`config.mk`:
```
export PLATFORM = ihp-sg13g2
export DESIGN_NAME = ball_motion_ctrl
export DESIGN_NICKNAME = d
export VERILOG_FILES = /design/src/rtl/ball_motion_ctrl.sv
export SDC_FILE = /design/constraint.sdc
export NUM_CORES = 1
export LEC_CHECK = 0
export ABC_AREA = 1
export BUFFER_PORTS_ARGS = -buffer_cell sg13g2_buf_2
export CAP_MARGIN = 40
export CELL_PAD_IN_SITES_DETAIL_PLACEMENT = 1
export CELL_PAD_IN_SITES_GLOBAL_PLACEMENT = 1
export CORE_AREA = 18 18 128 131
export DETAILED_ROUTE_END_ITERATION = 8
export DIE_AREA = 0 0 146 149
export GPL_ROUTABILITY_DRIVEN = 0
export GPL_TIMING_DRIVEN = 1
export MAX_ROUTING_LAYER = Metal4
export PLACE_DENSITY = 0.79
export SYNTH_ARGS = -nofsm -noshare
export SYNTH_HDL_FRONTEND = slang
export SYNTH_SLANG_ARGS = --single-unit
```
`constraint.sdc`:
```
create_clock -name clk -period 1.87 [get_ports clk]
set_input_delay 0.374 -clock clk [delete_from_list [all_inputs] [get_ports clk]]
set_output_delay 0.374 -clock clk [all_outputs]
set_load 0.02 [all_outputs]
```
`src/rtl/ball_motion_ctrl.sv`:
```
// ball_motion_ctrl: Pong ball position/direction owner, stepped once per 60 Hz ref_tick.
// Handles wall bounces, paddle hits, misses, serve delay and one-cycle scoring pulses.
// Optional feature: define BALL_SPEEDUP_EN to raise speed by one on each paddle hit,
// capped at MAX_SPEED. Without it the speed is the constant SPEED.

module ball_motion_ctrl #(
    parameter int unsigned H_ACTIVE       = 640,
    parameter int unsigned V_ACTIVE       = 480,
    parameter int unsigned BALL_SIZE      = 8,
    parameter int unsigned PADDLE_W       = 8,
    parameter int unsigned PADDLE_H       = 64,
    parameter int unsigned LEFT_PADDLE_X  = 16,
    parameter int unsigned RIGHT_PADDLE_X = 616,
    parameter int unsigned SPEED          = 2,
    parameter int unsigned MAX_SPEED      = 6,
    parameter int unsigned SERVE_TICKS    = 60
) (
    input  logic       clk,
    input  logic       rst,
    input  logic       ref_tick,
    input  logic       pause,
    input  logic [9:0] pad_l_y,
    input  logic [9:0] pad_r_y,
    output logic [9:0] ball_x,
    output logic [9:0] ball_y,
    output logic       hit,
    output logic       score_l,
    output logic       score_r
);

    // 11-bit constants so every sum below has headroom and never wraps.
    localparam logic [10:0] X_MAX  = 11'(H_ACTIVE - BALL_SIZE);
    localparam logic [10:0] Y_MAX  = 11'(V_ACTIVE - BALL_SIZE);
    localparam logic [9:0]  X_CTR  = 10'((H_ACTIVE - BALL_SIZE) / 2);
    localparam logic [9:0]  Y_CTR  = 10'((V_ACTIVE - BALL_SIZE) / 2);
    localparam logic [10:0] L_FACE = 11'(LEFT_PADDLE_X + PADDLE_W);
    localparam logic [10:0] R_FACE = 11'(RIGHT_PADDLE_X);
    localparam logic [10:0] BSZ    = 11'(BALL_SIZE);
    localparam logic [10:0] PH     = 11'(PADDLE_H);
    localparam logic [10:0] SPD0   = 11'(SPEED);

    localparam int unsigned CNT_W = (SERVE_TICKS > 1) ? $clog2(SERVE_TICKS) : 1;
    localparam logic [CNT_W-1:0] SERVE_LAST = CNT_W'(SERVE_TICKS - 1);

    typedef enum logic [1:0] {StServe, StPlay, StScore} state_e;

    state_e           state;
    logic [CNT_W-1:0] serve_cnt;
    logic             dx_right;
    logic             dy_down;
    logic             scorer_r;   // which side scores when SCORE completes
    logic [10:0]      speed;

`ifdef BALL_SPEEDUP_EN
    localparam logic [10:0] SPD_MAX = 11'(MAX_SPEED);
    logic [10:0] speed_q;
    assign speed = speed_q;
`else
    assign speed = SPD0;
`endif

    logic        tick_eff;
    logic [10:0] x, y, pl, pr;
    logic        ovl_l, ovl_r;
    logic        hit_l, hit_r, miss_l, miss_r;
    logic [9:0]  x_nxt, y_nxt;
    logic        dx_nxt, dy_nxt;

    assign tick_eff = ref_tick & ~pause;

    // One motion step computed from the pre-step position, paddles and directions.
    always_comb begin
        x  = {1'b0, ball_x};
        y  = {1'b0, ball_y};
        pl = {1'b0, pad_l_y};
        pr = {1'b0, pad_r_y};

        ovl_l  = (y + BSZ > pl) && (y < pl + PH);
        ovl_r  = (y + BSZ > pr) && (y < pr + PH);
        hit_l  = !dx_right && (x >= L_FACE) && (x < L_FACE + speed) && ovl_l;
        hit_r  = dx_right && (x + BSZ <= R_FACE) && (x + BSZ + speed > R_FACE) && ovl_r;
        miss_l = !dx_right && (x < speed) && !hit_l;
        miss_r = dx_right && (x + speed > X_MAX) && !hit_r;

        dx_nxt = dx_right;
        if (hit_l) begin
            x_nxt  = 10'(L_FACE);
            dx_nxt = 1'b1;
        end else if (hit_r) begin
            x_nxt  = 10'(R_FACE - BSZ);
            dx_nxt = 1'b0;
        end else if (miss_l) begin
            x_nxt = 10'd0;
        end else if (miss_r) begin
            x_nxt = 10'(X_MAX);
        end else if (dx_right) begin
            x_nxt = 10'(x + speed);
        end else begin
            x_nxt = 10'(x - speed);
        end

        dy_nxt = dy_down;
        if (!dy_down && (y < speed)) begin
            y_nxt  = 10'd0;
            dy_nxt = 1'b1;
        end else if (dy_down && (y + speed > Y_MAX)) begin
            y_nxt  = 10'(Y_MAX);
            dy_nxt = 1'b0;
        end else if (dy_down) begin
            y_nxt = 10'(y + speed);
        end else begin
            y_nxt = 10'(y - speed);
        end
    end

    // Serve/play/score sequencing with registered position and pulse outputs.
    always_ff @(posedge clk) begin
        if (rst) begin
            state     <= StServe;
            serve_cnt <= '0;
            ball_x    <= X_CTR;
            ball_y    <= Y_CTR;
            dx_right  <= 1'b1;
            dy_down   <= 1'b1;
            scorer_r  <= 1'b0;
            hit       <= 1'b0;
            score_l   <= 1'b0;
            score_r   <= 1'b0;
`ifdef BALL_SPEEDUP_EN
            speed_q   <= SPD0;
`endif
        end else begin
            hit     <= 1'b0;
            score_l <= 1'b0;
            score_r <= 1'b0;
            unique case (state)
                StServe: begin
                    if (tick_eff) begin
                        if (serve_cnt == SERVE_LAST) begin
                            serve_cnt <= '0;
                            state     <= StPlay;
                        end else begin
                            serve_cnt <= serve_cnt + 1'b1;
                        end
                    end
                end
                StPlay: begin
                    if (tick_eff) begin
                        ball_x   <= x_nxt;
                        ball_y   <= y_nxt;
                        dx_right <= dx_nxt;
                        dy_down  <= dy_nxt;
                        hit      <= hit_l | hit_r;
                        if (miss_l || miss_r) begin
                            state    <= StScore;
                            scorer_r <= miss_l;
                        end
`ifdef BALL_SPEEDUP_EN
                        if (hit_l || hit_r) begin
                            speed_q <= (speed_q < SPD_MAX) ? speed_q + 11'd1 : SPD_MAX;
                        end
`endif
                    end
                end
                StScore: begin
                    // Ticks arriving here are dropped; serve restarts with a fresh count.
                    score_r   <= scorer_r;
                    score_l   <= ~scorer_r;
                    ball_x    <= X_CTR;
                    ball_y    <= Y_CTR;
                    dx_right  <= ~scorer_r;
                    serve_cnt <= '0;
                    state     <= StServe;
`ifdef BALL_SPEEDUP_EN
                    speed_q   <= SPD0;
`endif
                end
                default: state <= StServe;
            endcase
        end
    end

endmodule

```
`ihp-sg13g2_excerpts/config.mk`:
```
# From ihp-sg13g2/config.mk (excerpt)
# A value set with ?= is a default, which the design's own settings replace.
export DONT_USE_CELLS += \
sg13g2_lgcp_1 \
sg13g2_sighold \
sg13g2_slgcp_1 \
sg13g2_dfrbp_2
export IO_PLACER_V ?= Metal2
export IO_PLACER_H ?= Metal3
export MIN_ROUTING_LAYER    ?= Metal2
export MAX_ROUTING_LAYER    ?= Metal5
```
`ihp-sg13g2_excerpts/tech.lef`:
```
# From ihp-sg13g2/lef/sg13g2_tech.lef (excerpt)
LAYER Metal2
  TYPE ROUTING ;
  DIRECTION VERTICAL ;
  PITCH 0.48 ;
  WIDTH 0.20 ;
END Metal2
LAYER Metal3
  TYPE ROUTING ;
  DIRECTION HORIZONTAL ;
  PITCH 0.42 ;
  WIDTH 0.20 ;
END Metal3
LAYER Metal4
  TYPE ROUTING ;
  DIRECTION VERTICAL ;
  PITCH 0.48 ;
  WIDTH 0.20 ;
END Metal4
LAYER Metal5
  TYPE ROUTING ;
  DIRECTION HORIZONTAL ;
  PITCH 0.42 ;
  WIDTH 0.20 ;
END Metal5
# From ihp-sg13g2/lef/sg13g2_stdcell.lef (excerpt)
SITE CoreSite
  CLASS CORE ;
  SIZE 0.48 BY 3.78 ;
END CoreSite
```
`ihp-sg13g2_excerpts/setRC.tcl`:
```
# From ihp-sg13g2/setRC.tcl (excerpt)
# kohm/um and pF/um, for estimates until the routed wires are extracted.
set_layer_rc -layer Metal2 -resistance 2.53519E-03 -capacitance 1.69121E-04
set_layer_rc -layer Metal3 -resistance 1.54329E-03 -capacitance 1.82832E-04
set_layer_rc -layer Metal4 -resistance 6.31424E-04 -capacitance 1.66454E-04
set_layer_rc -layer Metal5 -resistance 6.84051E-04 -capacitance 8.57431E-05
set_wire_rc -signal -resistance 2.07259E-03 -capacitance 1.73072E-04
set_wire_rc -clock -resistance 2.48603E-03 -capacitance 1.44812E-04
```
`ihp-sg13g2_excerpts/cells.lib`:
```
/* Parts of the Liberty data used for synthesis and timing (excerpt, values as in the source). It
   holds, for a selection of cell families, the type with the most instances after synthesis of run
   1. Some cells of the worst setup path after layout of run 1 are included. Some of that path's
   arcs have their delay table, with only the index points near the path's slews and loads. Of an
   arc's conditions, only those that set its delay on the path are kept. Further tables are
   examples, with their first few index points only. Everything else is left out. */
/* ihp-sg13g2/lib/sg13g2_stdcell_typ_1p20V_25C.lib */
library (sg13g2_stdcell_typ_1p20V_25C) {
  delay_model : table_lookup;
  capacitive_load_unit (1,pf);
  leakage_power_unit : "1pW";
  time_unit : "1ns";
  voltage_unit : "1V";
  input_threshold_pct_fall : 50;
  input_threshold_pct_rise : 50;
  nom_temperature : 25;
  nom_voltage : 1.2;
  output_threshold_pct_fall : 50;
  output_threshold_pct_rise : 50;
  slew_lower_threshold_pct_fall : 20;
  slew_lower_threshold_pct_rise : 20;
  slew_upper_threshold_pct_fall : 80;
  slew_upper_threshold_pct_rise : 80;
  operating_conditions (sg13g2_stdcell_typ_1p20V_25C) {
    process : 1;
    temperature : 25;
    voltage : 1.2;
  }
  power_lut_template (POWER_7x7ds1) {
    variable_1 : input_transition_time;
    variable_2 : total_output_net_capacitance;
  }
  lu_table_template (TIMING_DELAY_7x7ds1) {
    variable_1 : input_net_transition;
    variable_2 : total_output_net_capacitance;
  }
  cell (sg13g2_a21oi_1) {
    area : 9.072;
    pin (Y) {
      direction : "output";
      function : "!((A1*A2)+B1)";
      timing () {
        related_pin : "B1";
        timing_sense : negative_unate;
        timing_type : combinational;
        when : "(A1 * !A2)";
        cell_rise (TIMING_DELAY_7x7ds1) {
          index_1 ("0.0186, 0.0966, 0.174");
          index_2 ("0.001, 0.0234, 0.039");
          values ( \
            "0.0442518, 0.177882, 0.26846", \
            "0.0714742, 0.213119, 0.303945", \
            "0.0880628, 0.246723, 0.338496" \
          );
        }
      }
    }
    pin (A1) {
      direction : "input";
      capacitance : 0.00301392;
    }
    pin (A2) {
      direction : "input";
      capacitance : 0.00304949;
    }
    pin (B1) {
      direction : "input";
      capacitance : 0.00287829;
    }
  }
  cell (sg13g2_buf_4) {
    area : 14.5152;
    pin (X) {
      direction : "output";
      function : "A";
      timing () {
        related_pin : "A";
        timing_sense : positive_unate;
        timing_type : combinational;
        cell_rise (TIMING_DELAY_7x7ds1) {
          index_1 ("0.0186, 0.0966, 0.174");
          index_2 ("0.001, 0.0936");
          values ( \
            "0.0708627, 0.146472", \
            "0.112562, 0.189354", \
            "0.142069, 0.221334" \
          );
        }
      }
    }
    pin (A) {
      direction : "input";
      capacitance : 0.00370215;
    }
  }
  cell (sg13g2_dfrbpq_1) {
    area : 48.9888;
    pin (Q) {
      direction : "output";
      function : "IQ";
      timing () {
        related_pin : "CLK";
        timing_sense : non_unate;
        timing_type : rising_edge;
        cell_rise (TIMING_DELAY_7x7ds1) {
          index_1 ("0.0186, 0.0966, 0.174");
          index_2 ("0.0234, 0.039, 0.0648");
          values ( \
            "0.221556, 0.264872, 0.336742", \
            "0.259702, 0.303134, 0.374646", \
            "0.28525, 0.328671, 0.400172" \
          );
        }
      }
    }
    pin (CLK) {
      direction : "input";
      capacitance : 0.00276968;
    }
    pin (D) {
      direction : "input";
      capacitance : 0.00141962;
    }
    pin (RESET_B) {
      direction : "input";
      capacitance : 0.00508666;
    }
    ff (IQ,IQN) {
      clear : "RESET_B'";
      clocked_on : "CLK";
      next_state : "D";
    }
  }
  cell (sg13g2_inv_1) {
    area : 5.4432;
    cell_leakage_power : 63.0032;
    pin (Y) {
      direction : "output";
      function : "!(A)";
    }
    pin (A) {
      direction : "input";
      capacitance : 0.00286745;
    }
  }
  cell (sg13g2_nand2_1) {
    area : 7.2576;
    cell_leakage_power : 81.2456;
    pin (Y) {
      direction : "output";
      function : "!(A*B)";
      timing () {
        related_pin : "A";
        timing_sense : negative_unate;
        timing_type : combinational;
        cell_fall (TIMING_DELAY_7x7ds1) {
          index_1 ("0.0186, 0.0966, 0.174");
          index_2 ("0.001, 0.0234");
          values ( \
            "0.0301493, 0.124142", \
            "0.0529312, 0.165599", \
            "0.0657727, 0.201198" \
          );
        }
      }
      internal_power () {
        related_pin : "B";
        rise_power (POWER_7x7ds1) {
          index_1 ("0.0186, 0.0966");
          index_2 ("0.001, 0.0234, 0.039");
          values ( \
            "0.00191815, 0.00206323, 0.00203896", \
            "0.00176814, 0.00192937, 0.00193448" \
          );
        }
      }
    }
    pin (A) {
      direction : "input";
      capacitance : 0.00288593;
    }
    pin (B) {
      direction : "input";
      capacitance : 0.00297812;
    }
  }
  cell (sg13g2_nor2_1) {
    area : 7.2576;
    cell_leakage_power : 82.9235;
    pin (Y) {
      direction : "output";
      function : "!(A+B)";
      internal_power () {
        related_pin : "B";
        rise_power (POWER_7x7ds1) {
          index_1 ("0.0186, 0.0966");
          index_2 ("0.001, 0.0234, 0.039");
          values ( \
            "0.00214703, 0.00254861, 0.00255102", \
            "0.00206685, 0.00230515, 0.00233929" \
          );
        }
      }
    }
    pin (A) {
      direction : "input";
      capacitance : 0.00304068;
    }
    pin (B) {
      direction : "input";
      capacitance : 0.00291906;
    }
  }
  cell (sg13g2_nor2b_1) {
    area : 9.072;
    pin (Y) {
      direction : "output";
      function : "!(A+!B_N)";
      timing () {
        related_pin : "A";
        timing_sense : negative_unate;
        timing_type : combinational;
        cell_fall (TIMING_DELAY_7x7ds1) {
          index_1 ("0.0966, 0.174");
          index_2 ("0.001, 0.0234");
          values ( \
            "0.0430792, 0.119788", \
            "0.0544813, 0.15415" \
          );
        }
      }
    }
    pin (A) {
      direction : "input";
      capacitance : 0.00292348;
    }
    pin (B_N) {
      direction : "input";
      capacitance : 0.00226593;
    }
  }
  cell (sg13g2_xor2_1) {
    area : 14.5152;
    pin (X) {
      direction : "output";
      function : "(A^B)";
      timing () {
        related_pin : "A";
        timing_sense : positive_unate;
        timing_type : combinational;
        when : "!B";
        cell_rise (TIMING_DELAY_7x7ds1) {
          index_1 ("0.0186, 0.0966");
          index_2 ("0.001, 0.0234");
          values ( \
            "0.0718354, 0.20564", \
            "0.108702, 0.241829" \
          );
        }
      }
    }
    pin (A) {
      direction : "input";
      capacitance : 0.00574527;
    }
    pin (B) {
      direction : "input";
      capacitance : 0.00513561;
    }
  }
}
```
* Yosys cells after proc, flatten, opt, wreduce, memory -nomap -nowiden
Cells that the tools add are included.
** Storage, ports and cells
- Bits in latches :: 0
- Word-level logic and storage cells :: 104
- RAM bits :: 0
- Register bits :: 34
- Output and inout bits :: 23
- Input bits :: 24
- Bits in read-only memories :: 0
- Memories kept :: 0
** Operators by class
- Bitwise operators :: 7
- Multiplexer cells :: 26
- Equal/unequal tests :: 8
- Multiply operators :: 0
- Divide/modulo/power cells :: 0
- Reductions and logical operators :: 31
- Shift operators :: 0
- $lt $le $gt $ge :: 12
- $add $sub $neg :: 10
** Operators by type and width (number)
- 2-to-1 mux 10 bit :: 10
- case mux 10 bit (2 select lines) :: 2
- adder 10 x 2 -> 11 bit (second input constant) :: 2
- adder 10 x 4 -> 11 bit (second input constant) :: 2
- adder 10 x 7 -> 11 bit (second input constant) :: 2
- > comparator 11 x 10 -> 1 bit :: 2
- > comparator 11 x 10 -> 1 bit (second input constant) :: 2
- < comparator 10 x 11 -> 1 bit :: 2
- < comparator 10 x 2 -> 1 bit (second input constant) :: 2
- subtractor 10 x 2 -> 10 bit (second input constant) :: 2
- logical AND 1 bit :: 14
- 2-to-1 mux 6 bit :: 2
- case mux 6 bit (2 select lines) :: 1
- adder 11 x 2 -> 11 bit (second input constant) :: 1
- > comparator 11 x 9 -> 1 bit (second input constant) :: 1
- less-or-equal comparator 11 x 10 -> 1 bit (second input constant) :: 1
- greater-or-equal comparator 10 x 5 -> 1 bit (second input constant) :: 1
- < comparator 10 x 5 -> 1 bit (second input constant) :: 1
- AND reduction 3 bit :: 3
- 2-to-1 mux 2 bit :: 4
- inequality test 2 bit (second input constant) :: 4
- adder 6 x 1 -> 6 bit (second input constant) :: 1
- == test 6 bit (second input constant) :: 1
- nonzero test 2 bit :: 3
- 16 further kinds :: 28

* Depth between registers and ports, before layout
Gate-level depths: netlist of run 1.
- Depth in word-level cells :: 13
- Gate-level depth with buffers :: 21
- Mapped depth without buffers :: 21

* Worst setup path after synthesis of run 1
Ideal clock, no wire load.
- Kind :: input to register
- From :: input pad_l_y[3]
- To :: register dx_right
- Stages on the path :: 19
- Buffers on the path :: 0
- Arrival time :: 1280 ps
- Slack :: 464 ps
- Library setup time :: 125 ps
- Data required time :: 1745 ps
- Cells stage by stage :: inv_1 -> nor2_1 -> nand2_1 -> o21ai_1 -> nand2_1 -> nand2_1 -> nand2_1 -> nand2_1 -> nand2_1 -> nand2_1 -> nand2_1 -> nand2_1 -> nand2_2 -> nand2_2 -> nand2_2 -> nand3_1 -> nand2_1 -> nand2_2 -> nand3_1
** On the way
- Word-level cells in the longest chain between the ends :: 7
- Elaborated cells between the ends (all ways) :: 10
- Classes of those cells :: add/sub: 1; order compare: 2; eq/ne: 1; mux: 3; reduce/logical: 3
** RTL lines
- from (decl) :: RTL line 22 : input logic [9:0] pad_l_y,
- adder 10 x 7 -> 11 bit :: RTL line 78 : ovl_l = (y + BSZ > pl) && (y < pl + PH);
- < comparator 10 x 11 -> 1 bit :: RTL line 78
- logical AND 1 bit * :: RTL line 78
- logical AND 1 bit * :: RTL line 80 : hit_l = !dx_right && (x >= L_FACE) && (x < L_FACE + speed) && ovl_l;
- 2-to-1 mux 1 bit :: RTL line 86 : if (hit_l) begin
- 2-to-1 mux 1 bit :: RTL line 148 : if (tick_eff) begin
- case mux 1 bit (2 select lines) :: RTL line 136 : unique case (state)
- to (signal assigned) :: RTL line 151 : dx_right <= dx_nxt;
- to (signal assigned) :: RTL line 171 : dx_right <= ~scorer_r;
- to (decl) :: RTL line 49 : logic dx_right;
Mark *: on every way between the ends. The rest lies on a longest branch, timed or not. The select of a mux whose other input is x is not followed.
A chain may end at the register's enable or synchronous reset.

* Worst setup path after layout of run 1
- From :: register ball_y[4]
- To :: register dx_right
** On the way
- Word-level cells in the longest chain between the ends :: 7
- Elaborated cells between the ends (all ways) :: 14
- Classes of those cells :: add/sub: 1; order compare: 4; eq/ne: 1; mux: 3; reduce/logical: 5
** RTL lines
- from (decl) :: RTL line 25 : output logic [9:0] ball_y,
- from (signal assigned) :: RTL line 150 : ball_y <= y_nxt;
- adder 10 x 4 -> 11 bit :: RTL line 78, 79
- > comparator 11 x 10 -> 1 bit :: RTL line 78
- logical AND 1 bit :: RTL line 78
- logical AND 1 bit :: RTL line 80
- 2-to-1 mux 1 bit :: RTL line 86
- 2-to-1 mux 1 bit :: RTL line 148
- case mux 1 bit (2 select lines) :: RTL line 136
Several ways; a longest one is shown, not always the timed one. The select of a mux whose other input is x is not followed.

* The excerpt's cells in the synthesized netlist of run 1
** Instances and area
- nand2_1 :: number 98, total area 711.2 um^2
- inv_1 :: number 65, total area 353.8 um^2
- nor2_1 :: number 54, total area 391.9 um^2
- a21oi_1 :: number 33, total area 299.4 um^2
- dfrbpq_1 :: number 32, total area 1567.6 um^2
- nor2b_1 :: number 5, total area 45.4 um^2
- xor2_1 :: number 3, total area 43.5 um^2
- buf_4 :: number 1, total area 14.5 um^2
- types not in the excerpt (23) :: number 173, total area 1777.5 um^2
- all cells :: number 464, total area 5204.9 um^2

* Cell delays on the worst setup path of the routed design of run 1
Extracted parasitics: loads include the wires, and delays are computed at the effective capacitance, not at the whole load.
** Launch
- Kind :: register to register
- Launch clock arrival :: 0.2196 ns
** Arc by arc
- dfrbpq_1 :: arc CLK to Q, edges rise to rise, input wire delay 0.0000 ns, input transition 0.0402 ns, load capacitance 0.0296 pF, cell delay 0.2492 ns
- buf_4 :: arc A to X, edges rise to rise, input wire delay 0.0003 ns, input transition 0.1259 ns, load capacitance 0.0410 pF, cell delay 0.1570 ns
- xor2_1 :: arc A to X, edges rise to rise, input wire delay 0.0002 ns, input transition 0.0587 ns, load capacitance 0.0095 pF, cell delay 0.1414 ns
- nor2b_1 :: arc A to Y, edges rise to fall, input wire delay 0.0000 ns, input transition 0.1041 ns, load capacitance 0.0100 pF, cell delay 0.0758 ns
- a21oi_1 :: arc B1 to Y, edges fall to rise, input wire delay 0.0001 ns, input transition 0.0526 ns, load capacitance 0.0126 pF, cell delay 0.1273 ns
- nand2_1 :: arc A to Y, edges rise to fall, input wire delay 0.0003 ns, input transition 0.1296 ns, load capacitance 0.0038 pF, cell delay 0.0736 ns
- nor2_1 :: arc B to Y, edges fall to rise, input wire delay 0.0000 ns, input transition 0.0524 ns, load capacitance 0.0040 pF, cell delay 0.0638 ns
- nor2_1 :: arc B to Y, edges rise to fall, input wire delay 0.0000 ns, input transition 0.0561 ns, load capacitance 0.0036 pF, cell delay 0.0396 ns
- nand2_1 :: arc A to Y, edges fall to rise, input wire delay 0.0000 ns, input transition 0.0292 ns, load capacitance 0.0042 pF, cell delay 0.0352 ns
- nand2_1 :: arc A to Y, edges rise to fall, input wire delay 0.0000 ns, input transition 0.0354 ns, load capacitance 0.0052 pF, cell delay 0.0536 ns
- nand2_1 :: arc A to Y, edges fall to rise, input wire delay 0.0001 ns, input transition 0.0457 ns, load capacitance 0.0047 pF, cell delay 0.0419 ns
- nand2_1 :: arc A to Y, edges rise to fall, input wire delay 0.0000 ns, input transition 0.0406 ns, load capacitance 0.0041 pF, cell delay 0.0502 ns
- nand2_1 :: arc A to Y, edges fall to rise, input wire delay 0.0000 ns, input transition 0.0383 ns, load capacitance 0.0065 pF, cell delay 0.0451 ns
- nand2_2 :: arc A to Y, edges rise to fall, input wire delay 0.0001 ns, input transition 0.0443 ns, load capacitance 0.0122 pF, cell delay 0.0608 ns
- nand2_2 :: arc A to Y, edges fall to rise, input wire delay 0.0002 ns, input transition 0.0524 ns, load capacitance 0.0056 pF, cell delay 0.0361 ns
- nand3_1 :: arc C to Y, edges rise to fall, input wire delay 0.0001 ns, input transition 0.0432 ns, load capacitance 0.0074 pF, cell delay 0.1045 ns
- nand2_1 :: arc A to Y, edges fall to rise, input wire delay 0.0000 ns, input transition 0.1020 ns, load capacitance 0.0078 pF, cell delay 0.0709 ns
- nand2_2 :: arc A to Y, edges rise to fall, input wire delay 0.0001 ns, input transition 0.0551 ns, load capacitance 0.0040 pF, cell delay 0.0448 ns
- nand3_1 :: arc B to Y, edges fall to rise, input wire delay 0.0000 ns, input transition 0.0430 ns, load capacitance 0.0020 pF, cell delay 0.0411 ns
** At the end point
- Arrival time :: 1.7332 ns
- Data required time :: 1.9678 ns
- Slack :: 0.2346 ns

==> flow_summary.yaml, run 1 <==
critical_path:
  crit_fanout: 8
  cpMostUsedCell: "nand2_1"
  start_kind: "register"
  worstRegToRegCells: 18
  crit_chain: "buf_4 -> xor2_1 -> nor2b_1 -> a21oi_1 -> nand2_1 -> nor2_1 -> nor2_1 -> nand2_1 -> nand2_1 -> nand2_1 -> nand2_1 -> nand2_1 -> nand2_2 -> nand2_2 -> nand3_1 -> nand2_1 -> nand2_2 -> nand3_1"
  timing.rr.start: "ball_y[4]"
  crit_end: "dx_right"
  cpPeakStageDelay_ps: 250
  cpMaxStageDelayCell: "dfrbpq_1"
  worst_ep_required_time_ps: 1970
  reg2reg_slack_ps: 230
  worstPathArrival_ps: 1730
  critPathKind: "register to register"
  startpoint: "ball_y[4]"
  cp-end-kind: "register"
  rr_endpoint: "dx_right"
detailed_routing:
  vias_per_cell: 5.635
  vias: 3099
  drt_wl_total_um: 12300
  first_pass_iters: 4
  drcViolationCount: 0
  wl_per_cell_um: 22.37
  drtIter0Drc: 161
  ant_nets: 0
floorplanning:
  die_h_um: 149
  ioPinCount: 47
  core_area_um2: 12000
  dieArea_um2: 21750
  initial_core_util_pct: 43.39
  die_w_um: 146
  tap_cells: 0
  rows: 29
placed_design:
  place_ws_ps: 171.3
  hpwl_um: 10220
  placed_cell_area_um2: 5784
  placedCellCount: 539
  port_buffers: 44
synth:
  ys_types: 31
  yosysTopAreaCell: "dfrbpq_1"
  synth.avg_cell_area_um2: 11.22
  synth.area.top_cells: "dfrbpq_1 (30%), nand2_1 (14%), nor2_1 (7.5%)"
  ys_seq_area_share_pct: 30.12
  netlist_area_um2: 5206
  synth_top_area_share_pct: 30.12
  yosys_warnings: 1
  synthFlopType: "dfrbpq_1"
  postSynthCellCount: 464
  ys_seq_elements: 32
sta:
  final-max-slew-violation-count: 0
  tightest_slew_ps: 266.4
  rsz0062_at_grt: "no"
  final.setup_skew_ps: 5.575
  finalHoldViolCount: 0
  finalSetupTns_ps: 0
  setup_violations: 0
  period_minus_slack_ps: 1635
  fmax_mhz: 611.5
  fin_hold_ws_ps: 286.4
  drv_fanout: 0
  timing.final.crit_share_pct: 87.46
  fin_ws_ps: 234.6
  max-slew-margin-rel_pct: 89.38
layout:
  fin_nets: 576
  final_common_cell: "nand2_1"
  fin_area_um2: 5944
  antenna_cells: 0
  syn2layout_area_growth_pct: 14.19
  fin_cells: 550
  mostFrequentLayoutCells: "nand2_1 (98), inv_1 (65), nor2_1 (54), buf_2 (44), o21ai_1 (36)"
  drive_gt1_share_pct: 15.27
clock_network:
  clock-sinks: 32
  clk_pin_slew_ps: 40
  ctsRootBufferMaster: "buf_4"
  holdBufCountCts: 0
  tritoncts: "built"
  clk_latency_ps: 220
  cts_buffers: 9
  cts_buffer_depth: 2
  htree_levels: 3
pwr:
  p_clk_share_pct: 25.5
  p_seq_share_pct: 66.9
  cellPowerDensity_nw_per_um2: 223.9
  power_frac_comb_pct: 7.5
  power.internal_w: 0.001102
  p_sw_w: 0.0002283
  switching_share_pct: 17.15
  ir_drop_mv: 2.118
  p_leak_nw: 334.8
worst_hold_path:
  hold_class: "register to register"
grt:
  grt_pass1_wl_um: 20050
  grt_max_degree: 9
  overflow: 0
  grt.total_usage_pct: 11.19
  antenna_found_initial: 0
  grt_pass1_vias: 3313
status:
  status: "complete, no violations"
job:
  max_cap_violations: 0
## layout make-up
type,instances,area [um2]
clock buffer,9,130.6
timing repair buffer,59,522.5
tie,34,246.8
multi-input combinational,346,3086
sequential,32,1568
fill,966,6053
inverter,70,390.1
## kinds of logic after synthesis
kind of cell	synth area share, %
flip-flops	30.12
XOR/XNOR	5.020
AO/OA/AOI/OAI	16.13
AND/OR/NAND/NOR	38.14
buffers and inverters	10.32
other	0.2789
## Yosys cell counts, types with 2 or more instances
master	count
a21o_1	2
a21oi_1	33
a22oi_1	16
buf_1	8
buf_2	3
buf_8	2
dfrbpq_1	32
inv_1	65
inv_2	5
nand2_1	98
nand2_2	14
nand2b_1	6
nand3_1	24
nand3b_1	2
nand4_1	6
nor2_1	54
nor2_2	7
nor2b_1	5
nor3_1	14
nor4_1	6
o21ai_1	36
xnor2_1	15
xor2_1	3
## flip-flops by register name (all words and copies together) (netlist names)
name / flops
ball_x: 9
ball_y: 9
dx_right: 1
dy_down: 1
hit: 1
score_l: 1
score_r: 1
scorer_r: 1
serve_cnt: 6
state: 2
## how the worst min path moves through the flow
stage	startpoint	end	cells after the start
5_1_grt	rst	serve_cnt[0]	2
6_report	scorer_r	score_l	1
2_1_floorplan	scorer_r	score_l	1
3_3_place_gp	scorer_r	score_l	1
4_1_cts	scorer_r	score_l	1
3_5_place_dp	scorer_r	score_l	1
## metal layers
| layer | wire (um) | GRT usage, % | vias up |
|---|---|---|---|
| Metal5 | 0 | - | - |
| Metal3 | 5114 | 11.75 | 61 |
| Metal4 | 337 | 0.3284 | 0 |
| Metal1 | - | - | 1656 |
| Metal2 | 6850 | 21.28 | 1382 |
## through the flow
stage                     total power, W  util [%]
after CTS                       0.001341     49.30
after detailed placement       0.0009994     48.22
after floorplan                0.0009626         -
final                           0.001331     49.55
after global routing            0.001384     49.55
after global placement         0.0009956     48.22
## power groups by stage
stage | Sequential (W) | Combinational (W) | Clock [W]
3_5_place_dp | 0.000901 | 0.0000987 | 0
2_1_floorplan | 0.000900 | 0.0000624 | 0
6_report | 0.000891 | 0.000100 | 0.000340
4_1_cts | 0.000891 | 0.0000990 | 0.000351
3_3_place_gp | 0.000900 | 0.0000951 | 0
5_1_grt | 0.000890 | 0.000114 | 0.000379
## critical path: cells and delay by family (launching register included)
family,cells,cell delay [ps]
xor gates and xnor gates,1,140
DFF,1,250
and+or+nand+nor,15,830
buffers and inverters,1,160
AOI/OAI and AO/OA,1,130
## what timing repair did
item,in CTS,in global routing
gates resized for setup,0,2
setup buffers,0,2
setup endpoints to repair,0,3
Note: power is estimated with default switching activity, not from simulation.
==> inputs of run 2 (changes only) <==
--- a/config.mk
+++ b/config.mk
@@ -11,12 +11,13 @@
 export CELL_PAD_IN_SITES_DETAIL_PLACEMENT = 1
 export CELL_PAD_IN_SITES_GLOBAL_PLACEMENT = 1
 export CORE_AREA = 18 18 128 131
+export CTS_CLUSTER_DIAMETER = 40
 export DETAILED_ROUTE_END_ITERATION = 8
 export DIE_AREA = 0 0 146 149
 export GPL_ROUTABILITY_DRIVEN = 0
 export GPL_TIMING_DRIVEN = 1
 export MAX_ROUTING_LAYER = Metal4
-export PLACE_DENSITY = 0.79
+export PLACE_DENSITY = 0.81
 export SYNTH_ARGS = -nofsm -noshare
 export SYNTH_HDL_FRONTEND = slang
 export SYNTH_SLANG_ARGS = --single-unit
==> run 2 against run 1 <==
Setup slack improved by 11 ps. Die area unchanged. Largest power group unchanged. Total power fell by 0.12%. Maximum frequency is 0.65% higher. Largest cell class unchanged.
==> flow_summary.yaml, run 2 (same netlist as run 1, synthesis figures left out) <==
status:
  status: "complete, no violations"
clock_network:
  ctsRootBufferMaster: "buf_4"
  cts_resized: 0
  htree_levels: 3
  clk_pin_slew_ps: 40
  clock-sinks: 32
  clk_latency_ps: 220
  tritoncts: "built"
  postCtsSetupBuffers: 0
  cts_buffers: 9
  cts_buffer_depth: 2
  holdBufCountCts: 0
floorplanning:
  die_h_um: 149
  tap_cells: 0
  rows: 29
  initial_core_util_pct: 43.39
  core_area_um2: 12000
  die_w_um: 146
  dieArea_um2: 21750
  ioPinCount: 47
grt:
  antenna_found_initial: 0
  grt_max_degree: 9
  overflow: 0
  grt.total_usage_pct: 10.92
  grt_pass1_wl_um: 19660
  grt_pass1_vias: 3328
detailed_routing:
  vias_per_cell: 5.707
  wl_per_cell_um: 21.65
  drtIter0Drc: 209
  ant_nets: 0
  vias: 3133
  drcViolationCount: 0
  drt_wl_total_um: 11890
  first_pass_iters: 4
sta:
  finalHoldViolCount: 0
  setup_violations: 0
  fin_hold_ws_ps: 282.1
  rsz0062_at_grt: "no"
  finalSetupTns_ps: 0
  tightest_slew_ps: 262.5
  final-max-slew-violation-count: 0
  max-slew-margin-rel_pct: 89.53
  timing.final.crit_share_pct: 86.89
  final.setup_skew_ps: 4.751
  fmax_mhz: 615.5
  fin_ws_ps: 245.2
  period_minus_slack_ps: 1625
  drv_fanout: 0
worst_hold_path:
  whs_path_depth: 1
  hold_class: "register to register"
layout:
  syn2layout_area_growth_pct: 13.77
  antenna_cells: 0
  reg_top3: "ball_x x9, ball_y x9, serve_cnt x6"
  fin_nets: 575
  final_common_cell: "nand2_1"
  mostFrequentLayoutCells: "nand2_1 (98), inv_1 (65), nor2_1 (54), buf_2 (44), o21ai_1 (36)"
  drive_gt1_share_pct: 14.94
critical_path:
  cp-end-kind: "register"
  worstPathArrival_ps: 1720
  worst_ep_required_time_ps: 1960
  crit_fanout: 7
  worstRegToRegCells: 13
  start_kind: "register"
  critPathKind: "register to register"
job:
  max_cap_violations: 0
pwr:
  cellPowerDensity_nw_per_um2: 224.4
  ir_drop_mv: 2.766
  p_leak_nw: 332.7
  total_power_w: 0.001329
placed_design:
  place_ws_ps: 194.6
  hpwl_um: 10050
  port_buffers: 44
## run 2: where the power goes
| group | switching, W | internal [W] |
|---|---|---|
| Clock | 0.000162 | 0.000176 |
| Combinational | 0.0000638 | 0.0000369 |
| Sequential | 0.00000127 | 0.000890 |
| Total | 0.000227 | 0.00110 |
## run 2: area by class of cell
type	count	area [um2]
multi-input cells	346	3086
tie cells	34	246.8
fillers	982	6075
inverters	70	390.1
clock buffers	9	130.6
flip-flops and latches	32	1568
repair buffers	58	500.8
## run 2: final timing paths
path              from         to  slack [ps]
min reg2reg   scorer_r    score_l         280
max          ball_y[4]  ball_y[8]         250
min           scorer_r    score_l         280
max reg2reg  ball_y[4]  ball_y[8]         250
## run 2: per-layer routing
metal	global-route usage, %	vias up	wire length, um
Metal5	-	-	0
Metal1	-	1657	-
Metal4	0.06569	0	434
Metal2	20.95	1409	6485
Metal3	11.53	67	4967
## run 2: critical path, cell delays in order, from the launching register on
cell and delay, ps:
dfrbpq_1 260, nand2_2 110, inv_2 50, nand2_2 70, nor2_2 80, nand3_1 220
o21ai_1 150, a21o_1 100, inv_1 70, nor2_1 110, inv_1 100, nand2_1 50
nand3_1 70, o21ai_1 50
## run 2: stage by stage
stage	util (%)	instances	area (um2)
final	49.36	549	5922
after global routing	49.36	549	5922
after CTS	49.36	549	5922
after detailed placement	48.28	540	5792
after global placement	48.28	540	5792
after floorplan	-	496	5438
==> inputs of run 3 (changes only) <==
==> config.mk (replaced) <==
export PLATFORM = ihp-sg13g2
export DESIGN_NAME = ball_motion_ctrl
export DESIGN_NICKNAME = d
export VERILOG_FILES = /design/src/rtl/ball_motion_ctrl.sv
export SDC_FILE = /design/constraint.sdc
export NUM_CORES = 1
export LEC_CHECK = 0
export BUFFER_PORTS_ARGS = -buffer_cell sg13g2_buf_2
export CAP_MARGIN = 40
export CELL_PAD_IN_SITES_DETAIL_PLACEMENT = 1
export CELL_PAD_IN_SITES_GLOBAL_PLACEMENT = 1
export CORE_AREA = 18 18 135 138
export CTS_CLUSTER_DIAMETER = 40
export DETAILED_ROUTE_END_ITERATION = 8
export DIE_AREA = 0 0 153 156
export GPL_ROUTABILITY_DRIVEN = 0
export GPL_TIMING_DRIVEN = 1
export MAX_ROUTING_LAYER = Metal4
export PLACE_DENSITY = 0.8
export SYNTH_ARGS = -nofsm -noshare
export SYNTH_HDL_FRONTEND = slang
export SYNTH_SLANG_ARGS = --single-unit
==> run 3 against run 2 <==
Non-clock buffer count increased by 29. Critical path depth decreased by 4. Maximum frequency decreased by 4.2%. Combinational power increased by 38%. Register-to-register slack got worse by 70 ps. Clock skew decreased by 0.90 ps. Count of clock-buffer cells in the layout unchanged. Flip-flop and latch count unchanged. Sequential power about the same. Critical endpoint is now ball_x[1]. Largest power group unchanged. Highest routed layer unchanged.
==> flow_summary.yaml, run 3 <==
status:
  status: "complete, no violations"
clock_network:
  htree_levels: 3
  cts_buffers: 9
  cts_buffer_depth: 2
  clock-sinks: 32
  ctsRootBufferMaster: "buf_4"
  clk_pin_slew_ps: 40
  holdBufCountCts: 0
  tritoncts: "built"
  clk_latency_ps: 220
placed_design:
  hpwl_um: 12060
  port_buffers: 44
pwr:
  total_power_w: 0.001370
  ir_drop_mv: 3.123
  p_leak_nw: 402.1
  cellPowerDensity_nw_per_um2: 206.0
critical_path:
  critPathKind: "register to register"
  rr_endpoint: "ball_x[1]"
  worstPathArrival_ps: 1790
  start_kind: "register"
  timing.rr.start: "ball_y[2]"
  reg2reg_slack_ps: 170
  worstRegToRegCells: 9
  crit_fanout: 7
  worst_ep_required_time_ps: 1960
  cp-end-kind: "register"
worst_hold_path:
  whs_path_depth: 2
  holdPathEnd: "score_r"
  min_from: "scorer_r"
  hold_class: "register to register"
sta:
  final.setup_skew_ps: 3.851
  period_minus_slack_ps: 1696
  max-slew-margin-rel_pct: 85.78
  fmax_mhz: 589.6
  drv_fanout: 0
  tightest_slew_ps: 356.6
  finalSetupTns_ps: 0
  rsz0062_at_grt: "no"
  setup_violations: 0
  timing.final.crit_share_pct: 90.70
  finalHoldViolCount: 0
  final-max-slew-violation-count: 0
grt:
  grt_pass1_wl_um: 23610
  grtUsagemetal3_pct: 11.11
  antenna_found_initial: 0
  gr-usage-metal4_pct: 0.2167
  grt.total_usage_pct: 11.92
  overflow: 0
  grt-busiest-layer: "Metal2"
  grt_max_degree: 9
  grt_pass1_vias: 3674
  gr-usage-metal2_pct: 24.70
floorplanning:
  die_h_um: 156
  dieArea_um2: 23870
  core_area_um2: 13670
  ioPinCount: 47
  rows: 31
  tap_cells: 0
  initial_core_util_pct: 43.85
  die_w_um: 153
layout:
  fin_nets: 605
  mostFrequentLayoutCells: "o21ai_1 (68), buf_2 (46), nor2_1 (43), a21oi_1 (42), buf_1 (39)"
  reg_top3: "ball_x x9, ball_y x9, serve_cnt x6"
  syn2layout_area_growth_pct: 10.99
  final_common_cell: "o21ai_1"
  antenna_cells: 0
  drive_gt1_share_pct: 10.54
synth:
  synth.area.top_cells: "dfrbpq_1 (26%), o21ai_1 (10%), a21oi_1 (6.4%)"
  yosys-top-cells-count: "o21ai_1 (68), nor2_1 (43), a21oi_1 (42)"
  synthFlopType: "dfrbpq_1"
  yosysTopAreaCell: "dfrbpq_1"
  ys_types: 33
  postSynthCellCount: 499
  ys_seq_elements: 32
  ys_seq_area_share_pct: 26.16
  synth.avg_cell_area_um2: 12.01
  yosys_warnings: 1
  synth.most_common_cell: "o21ai_1"
  synth_top_area_share_pct: 26.16
  netlist_area_um2: 5993
detailed_routing:
  vias: 3667
  drtIter0Drc: 253
  wl_metal2_um: 8493
  first_pass_iters: 4
  vias_per_cell: 6.333
  wl_metal4_um: 655
  wl_per_cell_um: 25.48
  drcViolationCount: 0
  ant_nets: 0
  drt_wl_total_um: 14750
  wl_metal3_um: 5602
job:
  max_cap_violations: 0
## run 3: through the flow
step	setup slack (ps)	util (%)	hold WS, ps	instances	instance area [um2]
after global routing	34.76	48.67	313.3	579	6652
after CTS	105.0	48.41	326.4	577	6617
after detailed placement	87.33	47.46	332.6	568	6486
after global placement	186.5	47.46	318.2	568	6486
after floorplan	355.7	-	268.9	531	6225
final	174.0	48.67	334.6	579	6652
## run 3: final cells by class
cell class | instances | area, um2
timing repair buffer | 87 | 738.5
fill | 1051 | 7016
multi-input combinational | 389 | 3816
tie | 34 | 246.8
clock buffer | 9 | 130.6
sequential | 32 | 1568
inverter | 28 | 152.4
## run 3: worst max path at each step
stage | depth (start not counted) | endpoint | start | slack [ps]
2_1_floorplan | 9 | hit | pad_r_y[7] | 360
3_3_place_gp | 9 | ball_x[1] | pad_l_y[0] | 190
3_5_place_dp | 9 | ball_x[1] | pad_l_y[1] | 90
4_1_cts | 10 | ball_x[1] | ball_y[3] | 100
5_1_grt | 9 | ball_x[1] | ball_y[2] | 30
6_report | 9 | ball_x[1] | ball_y[2] | 170
## run 3: where the power goes
| group | internal (W) | switching (W) | total, W |
|---|---|---|---|
| Sequential | 0.000890 | 0.00000120 | 0.000891 |
| Combinational | 0.0000551 | 0.0000838 | 0.000139 |
| Clock | 0.000176 | 0.000165 | 0.000341 |
## run 3: repair_timing
action / 4_1_cts / 5_1_grt
endpoints found under the setup margin: 0 / 5
setup buffers: 0 / 2
gates resized for setup: 0 / 1
## run 3: logic make-up (layout without fill, tap and decap cells)
logic type                count (synthesis)  in the layout  share of synthesized area, %
and+or+nand+nor                         221            221                         33.49
AOI/OAI and AO/OA                       146            146                         24.55
buffers and inverters                    76            124                         10.11
DFF                                      32             32                         26.16
xor gates and xnor gates                 20             20                         4.844
other                                     2             34                        0.2422
muxes                                     2              2                        0.6055
## run 3: routing by layer
metal   vias to the layer above  share of wire (%)
Metal3                      109                 38
Metal4                        0                4.4
Metal2                     1681                 58
Metal5                        -                  0
Metal1                     1877                  -
## run 3: critical path, stage by stage, from the launching register on
cell,delay (ps)
dfrbpq_1,220
buf_1,150
a221oi_1,290
o21ai_1,170
o21ai_1,140
a21o_1,150
a221oi_1,80
buf_2,120
or4_1,160
o21ai_1,80
